===== config.mk =====
export PLATFORM = asap7
export DESIGN_NAME = instruction_fetch_stage_flat
export DESIGN_NICKNAME = d
export VERILOG_FILES = /design/src/rtl/instruction_fetch_stage_pkg.sv /design/src/rtl/instruction_fetch_stage_if.sv /design/src/rtl/instruction_fetch_stage_if_id_register.sv /design/src/rtl/instruction_fetch_stage.sv /design/src/flat_wrapper.sv
export SDC_FILE = /design/constraint.sdc
export NUM_CORES = 1
export LEC_CHECK = 0
export BUFFER_PORTS_ARGS = -buffer_cell BUFx4_ASAP7_75t_R
export CAP_MARGIN = 10
export CORE_MARGIN = 1
export CORE_UTILIZATION = 30
export CORNER = WC
export DETAILED_ROUTE_END_ITERATION = 6
export GPL_TIMING_DRIVEN = 1
export HOLD_SLACK_MARGIN = 3.0
export SYNTH_ARGS = -nofsm -noshare
export SYNTH_HDL_FRONTEND = slang
export SYNTH_SLANG_ARGS = --single-unit

===== constraint.sdc =====
# times in ps, capacitances in fF
create_clock -name system_clock -period 500 [get_ports system_clock]
set_input_delay 50 -clock system_clock [delete_from_list [all_inputs] [get_ports system_clock]]
set_output_delay 50 -clock system_clock [all_outputs]
set_load 5 [all_outputs]

===== src/rtl/instruction_fetch_stage_pkg.sv =====
// Purpose : shared types and constants for the MIPS IF stage and its IF/ID register.
// Contents: word width, NOP encoding, PC step, per-edge fetch operation enum,
//           IF/ID payload struct and a word-alignment helper.
package instruction_fetch_stage_pkg;

   localparam int unsigned WORD_W  = 32;
   localparam logic [WORD_W-1:0] MIPS_NOP     = 32'h0000_0000;
   localparam logic [WORD_W-1:0] MIPS_PC_STEP = 32'd4;

   // Action taken by the stage on the coming rising edge.
   typedef enum logic [1:0] {
      OP_RUN   = 2'd0,
      OP_HOLD  = 2'd1,
      OP_FLUSH = 2'd2
   } fetch_op_e;

   // Contents of the IF/ID pipeline register.
   typedef struct packed {
      logic [WORD_W-1:0] instruction;
      logic [WORD_W-1:0] pc_plus4;
      logic              valid;
   } if_id_payload_t;

   // A bubble and the reset value are the same thing: a NOP marked invalid.
   localparam if_id_payload_t IF_ID_BUBBLE = '{instruction: MIPS_NOP,
                                               pc_plus4:    '0,
                                               valid:       1'b0};

   // Byte addresses are forced onto word boundaries.
   function automatic logic [WORD_W-1:0] word_align(input logic [WORD_W-1:0] addr);
      return {addr[WORD_W-1:2], 2'b00};
   endfunction

endpackage


===== src/rtl/instruction_fetch_stage_if.sv =====
// Purpose : bus bundle between the IF stage and its surroundings
//           (hazard unit, redirect source, instruction memory, ID stage).
// master  : the IF stage (drives imem_address, pc and the IF/ID outputs).
// slave   : the environment (drives stall, redirect, redirect_target, imem_data).
interface instruction_fetch_stage_if
   import instruction_fetch_stage_pkg::*;
#(
   parameter int unsigned SIZE_EXP2 = 10
);
   logic                 stall;
   logic                 redirect;
   logic [WORD_W-1:0]    redirect_target;
   logic [SIZE_EXP2-1:0] imem_address;
   logic [WORD_W-1:0]    imem_data;
   logic [WORD_W-1:0]    pc;
   logic [WORD_W-1:0]    if_id_instruction;
   logic [WORD_W-1:0]    if_id_pc_plus4;
   logic                 if_id_valid;

   modport master (
      input  stall, redirect, redirect_target, imem_data,
      output imem_address, pc, if_id_instruction, if_id_pc_plus4, if_id_valid
   );

   modport slave (
      output stall, redirect, redirect_target, imem_data,
      input  imem_address, pc, if_id_instruction, if_id_pc_plus4, if_id_valid
   );
endinterface


===== src/rtl/instruction_fetch_stage_if_id_register.sv =====
// Purpose : IF/ID pipeline flop bank with flush/hold/load control and async reset.
// Ports   : clk, rst (async, active-high), flush (load a bubble, highest priority),
//           hold (keep contents), load (capture payload_in), payload_in, payload (registered).
module if_id_register
   import instruction_fetch_stage_pkg::*;
(
   input  logic           clk,
   input  logic           rst,
   input  logic           flush,
   input  logic           hold,
   input  logic           load,
   input  if_id_payload_t payload_in,
   output if_id_payload_t payload
);

   // Flush beats hold beats load; with none asserted the contents stay put.
   always_ff @(posedge clk or posedge rst) begin
      if (rst) begin
         payload <= IF_ID_BUBBLE;
      end else if (flush) begin
         payload <= IF_ID_BUBBLE;
      end else if (load && !hold) begin
         payload <= payload_in;
      end
   end

endmodule


===== src/rtl/instruction_fetch_stage.sv =====
// Purpose : IF stage of the 5-stage MIPS pipeline. Owns the PC, drives the
//           instruction-memory word address and fills the IF/ID register.
// Ports   : system_clock, reset (async, active-high),
//           bus (master modport): stall, redirect, redirect_target, imem_data in;
//           imem_address (combinational from pc), pc, if_id_* out.
// Option  : FETCH_STATS_EN adds fetch_count / bubble_count outputs.
module instruction_fetch_stage
   import instruction_fetch_stage_pkg::*;
#(
   parameter int unsigned       SIZE_EXP2 = 10,
   parameter logic [WORD_W-1:0] RESET_PC  = 32'h0000_0000
) (
   input  logic                      system_clock,
   input  logic                      reset,
   instruction_fetch_stage_if.master bus
`ifdef FETCH_STATS_EN
   ,
   output logic [WORD_W-1:0]         fetch_count,
   output logic [WORD_W-1:0]         bubble_count
`endif
);

   localparam logic [WORD_W-1:0] RESET_PC_ALIGNED = {RESET_PC[WORD_W-1:2], 2'b00};

   fetch_op_e         op;
   logic [WORD_W-1:0] pc_q;
   logic [WORD_W-1:0] pc_d;
   logic [WORD_W-1:0] pc_plus4;
   if_id_payload_t    fetch_payload;
   if_id_payload_t    if_id_q;

   // Per-edge action: redirect overrides stall, stall overrides normal fetch.
   always_comb begin
      op            = OP_RUN;
      pc_plus4      = pc_q + MIPS_PC_STEP;
      pc_d          = pc_q;
      fetch_payload = '{instruction: bus.imem_data, pc_plus4: pc_plus4, valid: 1'b1};

      if (bus.redirect) begin
         op = OP_FLUSH;
      end else if (bus.stall) begin
         op = OP_HOLD;
      end

      case (op)
         OP_RUN:   pc_d = pc_plus4;
         OP_FLUSH: pc_d = word_align(bus.redirect_target);
         OP_HOLD:  pc_d = pc_q;
         default:  pc_d = pc_q;
      endcase
   end

   // Program counter.
   always_ff @(posedge system_clock or posedge reset) begin
      if (reset) begin
         pc_q <= RESET_PC_ALIGNED;
      end else begin
         pc_q <= pc_d;
      end
   end

   if_id_register u_if_id (
      .clk        (system_clock),
      .rst        (reset),
      .flush      (op == OP_FLUSH),
      .hold       (op == OP_HOLD),
      .load       (op == OP_RUN),
      .payload_in (fetch_payload),
      .payload    (if_id_q)
   );

   // Word address wraps naturally by dropping the bits above the memory depth.
   assign bus.imem_address      = pc_q[SIZE_EXP2+1:2];
   assign bus.pc                = pc_q;
   assign bus.if_id_instruction = if_id_q.instruction;
   assign bus.if_id_pc_plus4    = if_id_q.pc_plus4;
   assign bus.if_id_valid       = if_id_q.valid;

`ifdef FETCH_STATS_EN
   // Fetches count loaded instructions; bubbles count stall and redirect edges.
   always_ff @(posedge system_clock or posedge reset) begin
      if (reset) begin
         fetch_count  <= '0;
         bubble_count <= '0;
      end else if (op == OP_RUN) begin
         fetch_count  <= fetch_count + 32'd1;
      end else begin
         bubble_count <= bubble_count + 32'd1;
      end
   end
`endif

endmodule


===== src/flat_wrapper.sv =====
// flat-port wrapper written by rule: the top's interface ports become plain ports
module instruction_fetch_stage_flat import instruction_fetch_stage_pkg::*;
#(
   parameter int unsigned       SIZE_EXP2 = 10,
   parameter logic [WORD_W-1:0] RESET_PC  = 32'h0000_0000
)
  (system_clock, reset, bus_stall, bus_redirect, bus_redirect_target, bus_imem_data, bus_imem_address, bus_pc, bus_if_id_instruction, bus_if_id_pc_plus4, bus_if_id_valid);
  instruction_fetch_stage_if #(.SIZE_EXP2(SIZE_EXP2)) bus_i ();
  input  logic system_clock;
  input  logic reset;
  input wire logic [$bits(bus_i.stall)-1:0] bus_stall;
  input wire logic [$bits(bus_i.redirect)-1:0] bus_redirect;
  input wire logic [$bits(bus_i.redirect_target)-1:0] bus_redirect_target;
  input wire logic [$bits(bus_i.imem_data)-1:0] bus_imem_data;
  output wire logic [$bits(bus_i.imem_address)-1:0] bus_imem_address;
  output wire logic [$bits(bus_i.pc)-1:0] bus_pc;
  output wire logic [$bits(bus_i.if_id_instruction)-1:0] bus_if_id_instruction;
  output wire logic [$bits(bus_i.if_id_pc_plus4)-1:0] bus_if_id_pc_plus4;
  output wire logic [$bits(bus_i.if_id_valid)-1:0] bus_if_id_valid;
  assign bus_i.stall = bus_stall;
  assign bus_i.redirect = bus_redirect;
  assign bus_i.redirect_target = bus_redirect_target;
  assign bus_i.imem_data = bus_imem_data;
  assign bus_imem_address = bus_i.imem_address;
  assign bus_pc = bus_i.pc;
  assign bus_if_id_instruction = bus_i.if_id_instruction;
  assign bus_if_id_pc_plus4 = bus_i.if_id_pc_plus4;
  assign bus_if_id_valid = bus_i.if_id_valid;
  instruction_fetch_stage #(.SIZE_EXP2(SIZE_EXP2), .RESET_PC(RESET_PC)) u_core (.system_clock(system_clock), .reset(reset), .bus(bus_i));
endmodule

==> results of run 1 <==
## cells by family (layout without fill, tap and decap cells)
family,Yosys count,in the layout,share of synthesized area
AOI/OAI and AO/OA,116,116,0.1594
xor gates and xnor gates,21,21,0.04506
buffers and inverters,161,332,0.1145
DFF,94,94,0.4666
other,2,96,0.001145
and+or+nand+nor,179,179,0.2132
## metrics by stage
step / utilization / instances / setup WS [ps] / area (um^2)
5_1_grt: 0.4114 / 954 / 4.393 / 102.3
4_1_cts: 0.4113 / 954 / 7.364 / 102.3
6_report: 0.4114 / 954 / 16.94 / 102.3
3_5_place_dp: 0.4005 / 926 / 9.312 / 99.58
3_3_place_gp: 0.4005 / 926 / 12.14 / 99.58
2_1_floorplan: - / 667 / 5.391 / 80.48
## final timing paths
path / from / slack [ps] / cells past startpoint / endpoint
hold / removal: bus_redirect_target[20] / 13 / 3 / u_core.bus.pc[20]
hold reg to reg: u_core.u_if_id.payload[3] / 95 / 1 / u_core.u_if_id.payload[3]
setup / recovery: u_core.bus.pc[12] / 17 / 5 / u_core.u_if_id.payload[30]
max in group asynchronous: reset / 321 / 4 / u_core.u_if_id.payload[60]
setup reg to reg: u_core.bus.pc[12] / 17 / 5 / u_core.u_if_id.payload[30]
min in group asynchronous: reset / 17 / 3 / u_core.u_if_id.payload[57]
## worst min-delay path, delay by kind of cell
family / cells / cell delay (ps)
buf+inv: 1 / 33
compound gates: 1 / 26
simple gates: 1 / 28
## report_power, final
group          internal (mW)  switching (mW)
combinational         0.0655          0.0769
sequential             0.138         0.00661
clock                 0.0456          0.0601
total                  0.249           0.144
## routing by layer
layer | routed length (um) | vias to the layer above
M3 | 886 | 358
M4 | 197 | 75
M6 | 0 | 0
M1 | - | 2251
M5 | 59 | 0
M7 | 0 | -
M2 | 824 | 3255
## state kept, by name (all words and copies together), names as in the netlist
signal and count:
u_core.bus.pc 30, u_core.u_if_id.payload 64
## final cells by class
| class | instances | area [um^2] | share of cell area |
|---|---|---|---|
| sequential | 94 | 35.63 | 0.3484 |
| tap | 116 | 3.383 | 0.03307 |
| tie | 96 | 4.199 | 0.04105 |
| multi-input combinational | 316 | 31.92 | 0.3120 |
| timing repair buffer | 212 | 20.72 | 0.2026 |
| inverter | 104 | 4.622 | 0.04519 |
| clock inverter | 4 | 0.3353 | 0.003279 |
| clock buffer | 12 | 1.473 | 0.01440 |
## layout by cell type (no fill, tap or decap), drive strengths merged, types with 3 or more instances in the layout
| master | Yosys | layout |
|---|---|---|
| AND2 | 83 | 83 |
| AO221 | 8 | 8 |
| XNOR2 | 19 | 19 |
| TIEHI | 1 | 94 |
| AO21 | 64 | 64 |
| NOR2 | 6 | 6 |
| AO22 | 11 | 11 |
| AO32 | 13 | 13 |
| NAND2 | 6 | 6 |
| OR2 | 11 | 11 |
| BUF | 57 | 224 |
| AND4 | 4 | 4 |
| OR3 | 32 | 32 |
| OAI21 | 9 | 9 |
| NOR3 | 3 | 3 |
| INV | 104 | 108 |
| AND3 | 16 | 16 |
| DFFASRHQN | 94 | 94 |
| OR4 | 12 | 12 |
| OR5 | 4 | 4 |
| OA211 | 4 | 4 |
| OA21 | 4 | 4 |
## repair_timing
item	4_1_cts	5_1_grt
hold buffers	12	0
setup endpoints to repair	0	1
resized for setup	0	1
endpoints found under the hold margin	29	0
setup buffers	0	1
==> key figures, run 1 <==
GRT
  – Grt M3 use: 0.1348
  – Gr busiest metal: M2
  – GR Overflow Total: 0
  – M2 usage: 0.1785
  – Vias in the first global route: 5473
  – M4 usage: 0.02584
  – Largest net degree at the start of global routing: 52
  – First-pass GRT wire length: 2973 um
  – All-Layer GR Usage: 0.07286

Yosys
  – Synth unique cells: 31
  – Most common cell in the synthesized netlist: INVx1
  – Avg Inst Size Synth: 0.1333 um^2
  – FFs w/ async S/R, synth: 1.000
  – Most instantiated cells after synthesis: INVx1, DFFASRHQNx1, AND2x2, AO21x1, BUFx2
  – Synth warn: 1
  – Synth Flop Type: DFFASRHQNx1
  – Cell type with the largest total area after synthesis: DFFASRHQNx1
  – Mapped Area: 76.37 um^2
  – Synth top area share: 0.4666
  – Synth top area cells: DFFASRHQNx1, AND2x2, AO21x1
  – Post-Syn Instances: 573
  – Synth Register Bits: 94
  – Seq/Total Area, Yosys: 0.4666

Floorplan
  – Die area: 322.4 um^2
  – Core box area: 248.6 um^2
  – Die width: 17.96 um
  – Initial Utilization: 0.3072
  – Die Y: 17.96 um
  – Row count: 58
  – I/O pin count: 175

Finish
  – Filler cells: 1298
  – ANT cells: 0
  – Layout overhead on the synthesized area: 33.93%
  – Nets@finish: 901
  – Share of cells above drive strength 1: 0.4200

STA
  – RSZ-0062 raised after global routing: no
  – Worst hold margin: 12.54 ps
  – Slew Viols, Final: 0
  – Setup TNS: 0 ps
  – Final hold viol count: 0
  – FMAX: 2.070 GHz
  – Least-Margin Pin Slew: 189.7 ps
  – Worst Skew: 6.410 ps
  – Post-route minimum period: 483.1 ps
  – Slew Limit Headroom: 0.4073
  – Fin crit share: 0.9661
  – Final setup violation count: 0

Routing
  – Drt drc: 0
  – Number of DRC markers in iteration 0: 118
  – DRT Pass-1 Iters: 4
  – Via count: 5939
  – Vias per std cell: 6.225
  – Wirelength per Cell: 2.063 um
  – WL final: 1968 um
  – Antenna-violating nets left: 0

Pwr
  – PwrDens: 3847 nW/um^2
  – Final Power: 0.3934 mW
  – Worst vdd ir: 1.034 mV
  – Leakage dissipation: 1125 nW

CTS
  – Max Root-Sink Buffers: 2
  – Worst-path clk slew: 43 ps
  – CTS tree: built
  – Num Clock Sinks: 94
  – CTS root buffer: BUFx4
  – CTS Buf Count: 9
  – H-Tree Depth: 3
  – Clock latency on the worst-skew pair: 96 ps

Setup path
  – Buf/Inv on CP: 0
  – CP max FO: 10
  – Delay-heaviest family, CP: simple AND/OR/NAND/NOR gates
  – Critical path cell sequence: OR5x1, OR3x1, NOR3x1, AND5x1, AO221x1
  – Worst path max stage delay: 114 ps
  – Worst EP arrival: 551 ps
  – Critical Path RT: 568 ps
  – WS Path Type: flip-flop to flip-flop
  – Startpoint class of the critical path: flip-flop
  – CP Capture Type: flip-flop
  – Slowest cell on crit path: DFFASRHQNx1

Placement
  – Input/output buffers: 170
  – Placer Congestion: 0.5153
  – Post-DP HPWL: 1440 um

Run status
  – Status: finished, final reports clean

Hold path
  – Hold crit path type: input port to flip-flop

Flow run
  – Max-Cap Viols: 0
(Power assumes the default switching activity.)
==> run 2: changes to the inputs <==
==> constraint.sdc (replaced) <==
# times in ps, capacitances in fF
create_clock -name system_clock -period 515 [get_ports system_clock]
set_input_delay 51.5 -clock system_clock [delete_from_list [all_inputs] [get_ports system_clock]]
set_output_delay 51.5 -clock system_clock [all_outputs]
set_load 5 [all_outputs]
==> key figures, run 2 (synthesis gave the netlist of run 1 again) <==
Setup path
  – Startpoint class of the critical path: flip-flop
  – WS Path Type: flip-flop to flip-flop
  – CP max FO: 8
  – Reg2reg end: u_core.u_if_id.payload[19]
  – CP Capture Type: flip-flop
  – Critical Path RT: 585 ps
  – Reg2reg start: u_core.bus.pc[5]
  – CP endpoint: u_core.u_if_id.payload[19]
  – R2R cell count: 5
  – Worst setup path startpoint: u_core.bus.pc[5]
  – Worst EP arrival: 563 ps
  – R2R setup slack: 22 ps

GRT
  – All-Layer GR Usage: 0.07368
  – GR Overflow Total: 0
  – Vias in the first global route: 5459
  – Largest net degree at the start of global routing: 63
  – First-pass GRT wire length: 2971 um

Pwr
  – Seq pwr share: 0.360
  – Combinational power share: 0.353
  – Internal power: 0.2528 mW
  – PwrDens: 3824 nW/um^2
  – Clock group share of total power: 0.287
  – Fraction of power spent switching nets: 0.3494
  – Worst vdd ir: 1.172 mV
  – Switching pwr: 0.1364 mW
  – Leakage dissipation: 1123 nW

Finish
  – Share of cells above drive strength 1: 0.4154
  – Biggest register: u_core.u_if_id.payload
  – Commonest non-fill, non-tap cell in the layout: BUFx4
  – Post-layout instance area: 102.1 um^2
  – ANT cells: 0
  – Layout overhead on the synthesized area: 33.64%
  – Nets@finish: 896
  – Commonest non-fill, non-tap cells in the layout: BUFx4, INVx1, DFFASRHQNx1, TIEHIx1, AND2x2
  – Max FFs per register: 64

Run status
  – Status: finished, final reports clean

Routing
  – Number of DRC markers in iteration 0: 131
  – Vias per std cell: 6.202
  – WL final: 1974 um
  – Drt drc: 0
  – DRT Pass-1 Iters: 3
  – Via count: 5886
  – Wirelength per Cell: 2.080 um
  – Antenna-violating nets left: 0

Placement
  – Dpl ws: 23.89 ps
  – Placer Congestion: 0.5219
  – Input/output buffers: 170
  – Post-DP HPWL: 1423 um
  – DP Area: 99.23 um^2

STA
  – Least-Margin Pin Slew: 238.9 ps
  – Final hold viol count: 0
  – RSZ-0062 raised after global routing: no
  – Slew Viols, Final: 0
  – Setup TNS: 0 ps
  – Setup ws final: 21.72 ps
  – Fin crit share: 0.9578
  – Worst Skew: 6.999 ps
  – Slew Limit Headroom: 0.2533
  – Final setup violation count: 0
  – Post-route minimum period: 493.3 ps
  – FMAX: 2.027 GHz

Hold path
  – Hold crit path type: input port to async pin

Floorplan
  – I/O pin count: 175
  – Die Y: 17.96 um
  – Die area: 322.4 um^2
  – Row count: 58
  – Initial Utilization: 0.3072
  – Die width: 17.96 um
  – Core box area: 248.6 um^2

CTS
  – Max Root-Sink Buffers: 2
  – Worst-path clk slew: 41 ps
  – H-Tree Depth: 3
  – CTS tree: built
  – Clock latency on the worst-skew pair: 96 ps
  – Num Clock Sinks: 94
  – CTS root buffer: BUFx4
  – CTS Buf Count: 9

Flow run
  – Max-Cap Viols: 0
run 2: routing by layer:
metal | vias up | routed length (um) | global-route usage
M1 | 2241 | - | -
M2 | 3223 | 793 | 0.1721
M3 | 348 | 904 | 0.1369
M4 | 74 | 220 | 0.03409
M5 | 0 | 56 | 0.02069
M6 | 0 | 0 | 0
M7 | - | 0 | 0
run 2: final cells by class:
| class | count | area [um^2] |
|---|---|---|
| clock buffers | 15 | 1.954 |
| clock inverters | 1 | 0.07290 |
| fillers | 1260 | 146.6 |
| inverters | 104 | 4.622 |
| multi-input cells | 316 | 31.90 |
| flip-flops and latches | 94 | 35.63 |
| well taps | 116 | 3.383 |
| tie cells | 96 | 4.199 |
| repair buffers | 207 | 20.30 |
run 2: worst min-delay path by stage:
| stage | start | endpoint | slack (ps) | cells after the start |
|---|---|---|---|---|
| after floorplan | bus_redirect_target[10] | u_core.bus.pc[10] | 61 | 1 |
| after global placement | u_core.u_if_id.payload[3] | u_core.u_if_id.payload[3] | 93 | 1 |
| after detailed placement | u_core.u_if_id.payload[3] | u_core.u_if_id.payload[3] | 94 | 1 |
| after CTS | bus_redirect_target[6] | u_core.bus.pc[6] | 4 | 2 |
| after global routing | reset | u_core.u_if_id.payload[57] | 3 | 2 |
| final | reset | u_core.u_if_id.payload[49] | 7 | 2 |
run 2: stage by stage:
step,hold slack (ps),std cells,total power [mW],util
floorplan,61.37,667,0.2373,-
global placement,93.24,922,0.2818,0.3991
detailed placement,94.43,922,0.2820,0.3991
CTS,3.666,948,0.3949,0.4102
global route,3.475,949,0.4055,0.4105
finish,6.972,949,0.3903,0.4105
run 2: timing repair:
item | 4_1_cts | 5_1_grt
endpoints found under the hold margin | 10 | 1
gates resized for setup | 0 | 0
hold buffers | 10 | 1
setup buffers | 0 | 0
run 2: power groups by stage:
stage | combinational [mW] | clock, mW | sequential, mW
final | 0.138 | 0.112 | 0.141
after CTS | 0.139 | 0.115 | 0.141
after global placement | 0.138 | 0 | 0.144
after global routing | 0.145 | 0.119 | 0.141
after floorplan | 0.0922 | 0 | 0.145
after detailed placement | 0.138 | 0 | 0.144
run 2: worst max-delay path, stage by stage (launching register included):
cell	delay, ps
DFFASRHQNx1	113
OR5x1	96
OR4x1	99
OR5x1	94
XNOR2x1	28
AO22x2	37
==> run 3: changes to the inputs <==
==> constraint.sdc (replaced) <==
# times in ps, capacitances in fF
create_clock -name system_clock -period 485 [get_ports system_clock]
set_input_delay 48.5 -clock system_clock [delete_from_list [all_inputs] [get_ports system_clock]]
set_output_delay 48.5 -clock system_clock [all_outputs]
set_load 5 [all_outputs]
==> key figures, run 3 (synthesis gave the netlist of run 1 again) <==
Run status
  – Status: finished, final reports clean

Routing
  – Wire length on M4: 226 um
  – Via count: 6186
  – Drt drc: 0
  – Number of DRC markers in iteration 0: 166
  – M2 WL: 812 um
  – Wirelength per Cell: 2.063 um
  – M3 wire length: 902 um
  – WL final: 1997 um
  – DRT Pass-1 Iters: 4
  – Antenna-violating nets left: 0
  – Vias per std cell: 6.390

Pwr
  – Leakage dissipation: 1137 nW
  – Worst vdd ir: 1.455 mV
  – PwrDens: 3896 nW/um^2

CTS
  – H-Tree Depth: 3
  – CTS root buffer: BUFx4
  – Max Root-Sink Buffers: 2
  – Worst-path clk slew: 44 ps
  – Num Clock Sinks: 94
  – Clock latency on the worst-skew pair: 97 ps
  – CTS tree: built
  – CTS Buf Count: 9

Hold path
  – Hold crit path type: input port to flip-flop

GRT
  – Largest net degree at the start of global routing: 63
  – M4 usage: 0.03057
  – First-pass GRT wire length: 3015 um
  – Grt M3 use: 0.1384
  – All-Layer GR Usage: 0.07395
  – Gr busiest metal: M2
  – Vias in the first global route: 5523
  – GR Overflow Total: 0
  – M2 usage: 0.1790

STA
  – Fin crit share: 0.9822
  – Post-route minimum period: 476.4 ps
  – Final hold viol count: 0
  – Slew Viols, Final: 0
  – RSZ-0062 raised after global routing: yes
  – FMAX: 2.099 GHz
  – Slew Limit Headroom: 0.3441
  – Least-Margin Pin Slew: 209.9 ps
  – Final setup violation count: 0
  – Worst Skew: 7.750 ps

Setup path
  – Worst path max stage delay: 105 ps
  – Critical Path RT: 555 ps
  – Critical path cell sequence: OR5x1, OR4x1, OR5x1, XNOR2x1, AO22x2
  – CP Capture Type: flip-flop
  – CP endpoint: u_core.u_if_id.payload[19]
  – Slowest cell on crit path: OR5x1
  – Buf/Inv on CP: 0
  – Reg2reg start: u_core.bus.pc[5]
  – CP max FO: 7
  – Crit-path most repeated cell: OR5x1
  – R2R setup slack: 9 ps
  – WS Path Type: flip-flop to flip-flop
  – R2R cell count: 5
  – Delay-heaviest family, CP: simple AND/OR/NAND/NOR gates
  – Worst EP arrival: 546 ps
  – Crit. path cell count: 5
  – Worst setup path startpoint: u_core.bus.pc[5]
  – Startpoint class of the critical path: flip-flop
  – Reg2reg end: u_core.u_if_id.payload[19]

Finish
  – Cell Count, Final, Fillers Out: 968
  – ANT cells: 0
  – Nets@finish: 915
  – Post-layout instance area: 103.2 um^2
  – Commonest non-fill, non-tap cell in the layout: BUFx4
  – Commonest non-fill, non-tap cells in the layout: BUFx4, INVx1, DFFASRHQNx1, TIEHIx1, AND2x2
  – Biggest register: u_core.u_if_id.payload
  – Share of cells above drive strength 1: 0.4296
  – Layout overhead on the synthesized area: 35.11%
  – Max FFs per register: 64
  – Filler cells: 1292
  – Final Util: 0.4150

Floorplan
  – Die width: 17.96 um
  – I/O pin count: 175
  – Row count: 58
  – Core box area: 248.6 um^2
  – Initial Utilization: 0.3072
  – Die area: 322.4 um^2
  – Die Y: 17.96 um

Placement
  – Placer Congestion: 0.5258
  – DP Area: 99.74 um^2
  – Post-Place Cells: 928
  – Input/output buffers: 170
  – Post-DP HPWL: 1447 um

Flow run
  – Max-Cap Viols: 0
[run 3: cell count changes in the layout (fill, tap and decap cells not counted)]
cell	previous run	this run
BUFx8	2	0
BUFx5	2	4
BUFx10	3	1
INVx4	1	4
BUFx2	33	49
INVx5	0	2
OR3x2	0	1
OR3x1	32	31
[run 3: stage by stage]
step / hold slack, ps / setup TNS, ps / power [mW] / worst slack, ps
floorplan: 58.37 / -0.2183 / 0.2517 / -0.2183
global placement: 93.45 / 0 / 0.3004 / 14.75
detailed placement: 93.69 / 0 / 0.3007 / 10.88
CTS: 3.469 / 0 / 0.4056 / 4.041
global route: 3.392 / -2.444 / 0.4186 / -2.058
finish: 9.939 / 0 / 0.4020 / 8.631
[run 3: where the power goes]
group / leakage [nW] / total (mW) / internal, mW / switching [mW]
logic: 908 / 0.150 / 0.0690 / 0.0801
registers: 201 / 0.149 / 0.142 / 0.00652
clock network: 27.9 / 0.103 / 0.0384 / 0.0649
total: 1140 / 0.402 / 0.249 / 0.152
[run 3: worst reg2reg max path, stage delays in order (launching register included)]
cell and delay, ps:
DFFASRHQNx1 100, OR5x1 105, OR4x1 96, OR5x1 85
XNOR2x1 28, AO22x2 37
[run 3: timing repair]
action,in CTS,in global routing
gates resized for setup,0,2
hold buffers,14,10
setup buffers,0,0
endpoints found under the hold margin,28,10
setup endpoints to repair,0,3
[run 3: cell type report]
| class | instances | area, um^2 | area share |
|---|---|---|---|
| clock buffer | 10 | 1.123 | 0.01088 |
| tie | 96 | 4.199 | 0.04070 |
| inverter | 104 | 4.622 | 0.04479 |
| clock inverter | 6 | 0.5395 | 0.005228 |
| timing repair buffer | 226 | 21.77 | 0.2110 |
| sequential | 94 | 35.63 | 0.3453 |
| multi-input combinational | 316 | 31.92 | 0.3093 |
| tap | 116 | 3.383 | 0.03278 |
[run 3: routing by layer]
metal / vias up / share of wire
M1: 2277 / -
M2: 3439 / 0.41
M3: 400 / 0.45
M4: 70 / 0.11
M5: 0 / 0.028
M6: 0 / 0
M7: - / 0
[run 3: worst min path at each step]
stage / slack (ps) / startpoint / to / cells past startpoint
final: 10 / bus_redirect / u_core.u_if_id.payload[3] / 3
after global routing: 3 / bus_redirect_target[2] / u_core.bus.pc[2] / 3
after CTS: 3 / bus_redirect / u_core.u_if_id.payload[3] / 3
after detailed placement: 94 / u_core.u_if_id.payload[3] / u_core.u_if_id.payload[3] / 1
after global placement: 93 / u_core.u_if_id.payload[3] / u_core.u_if_id.payload[3] / 1
after floorplan: 58 / bus_redirect_target[10] / u_core.bus.pc[10] / 1
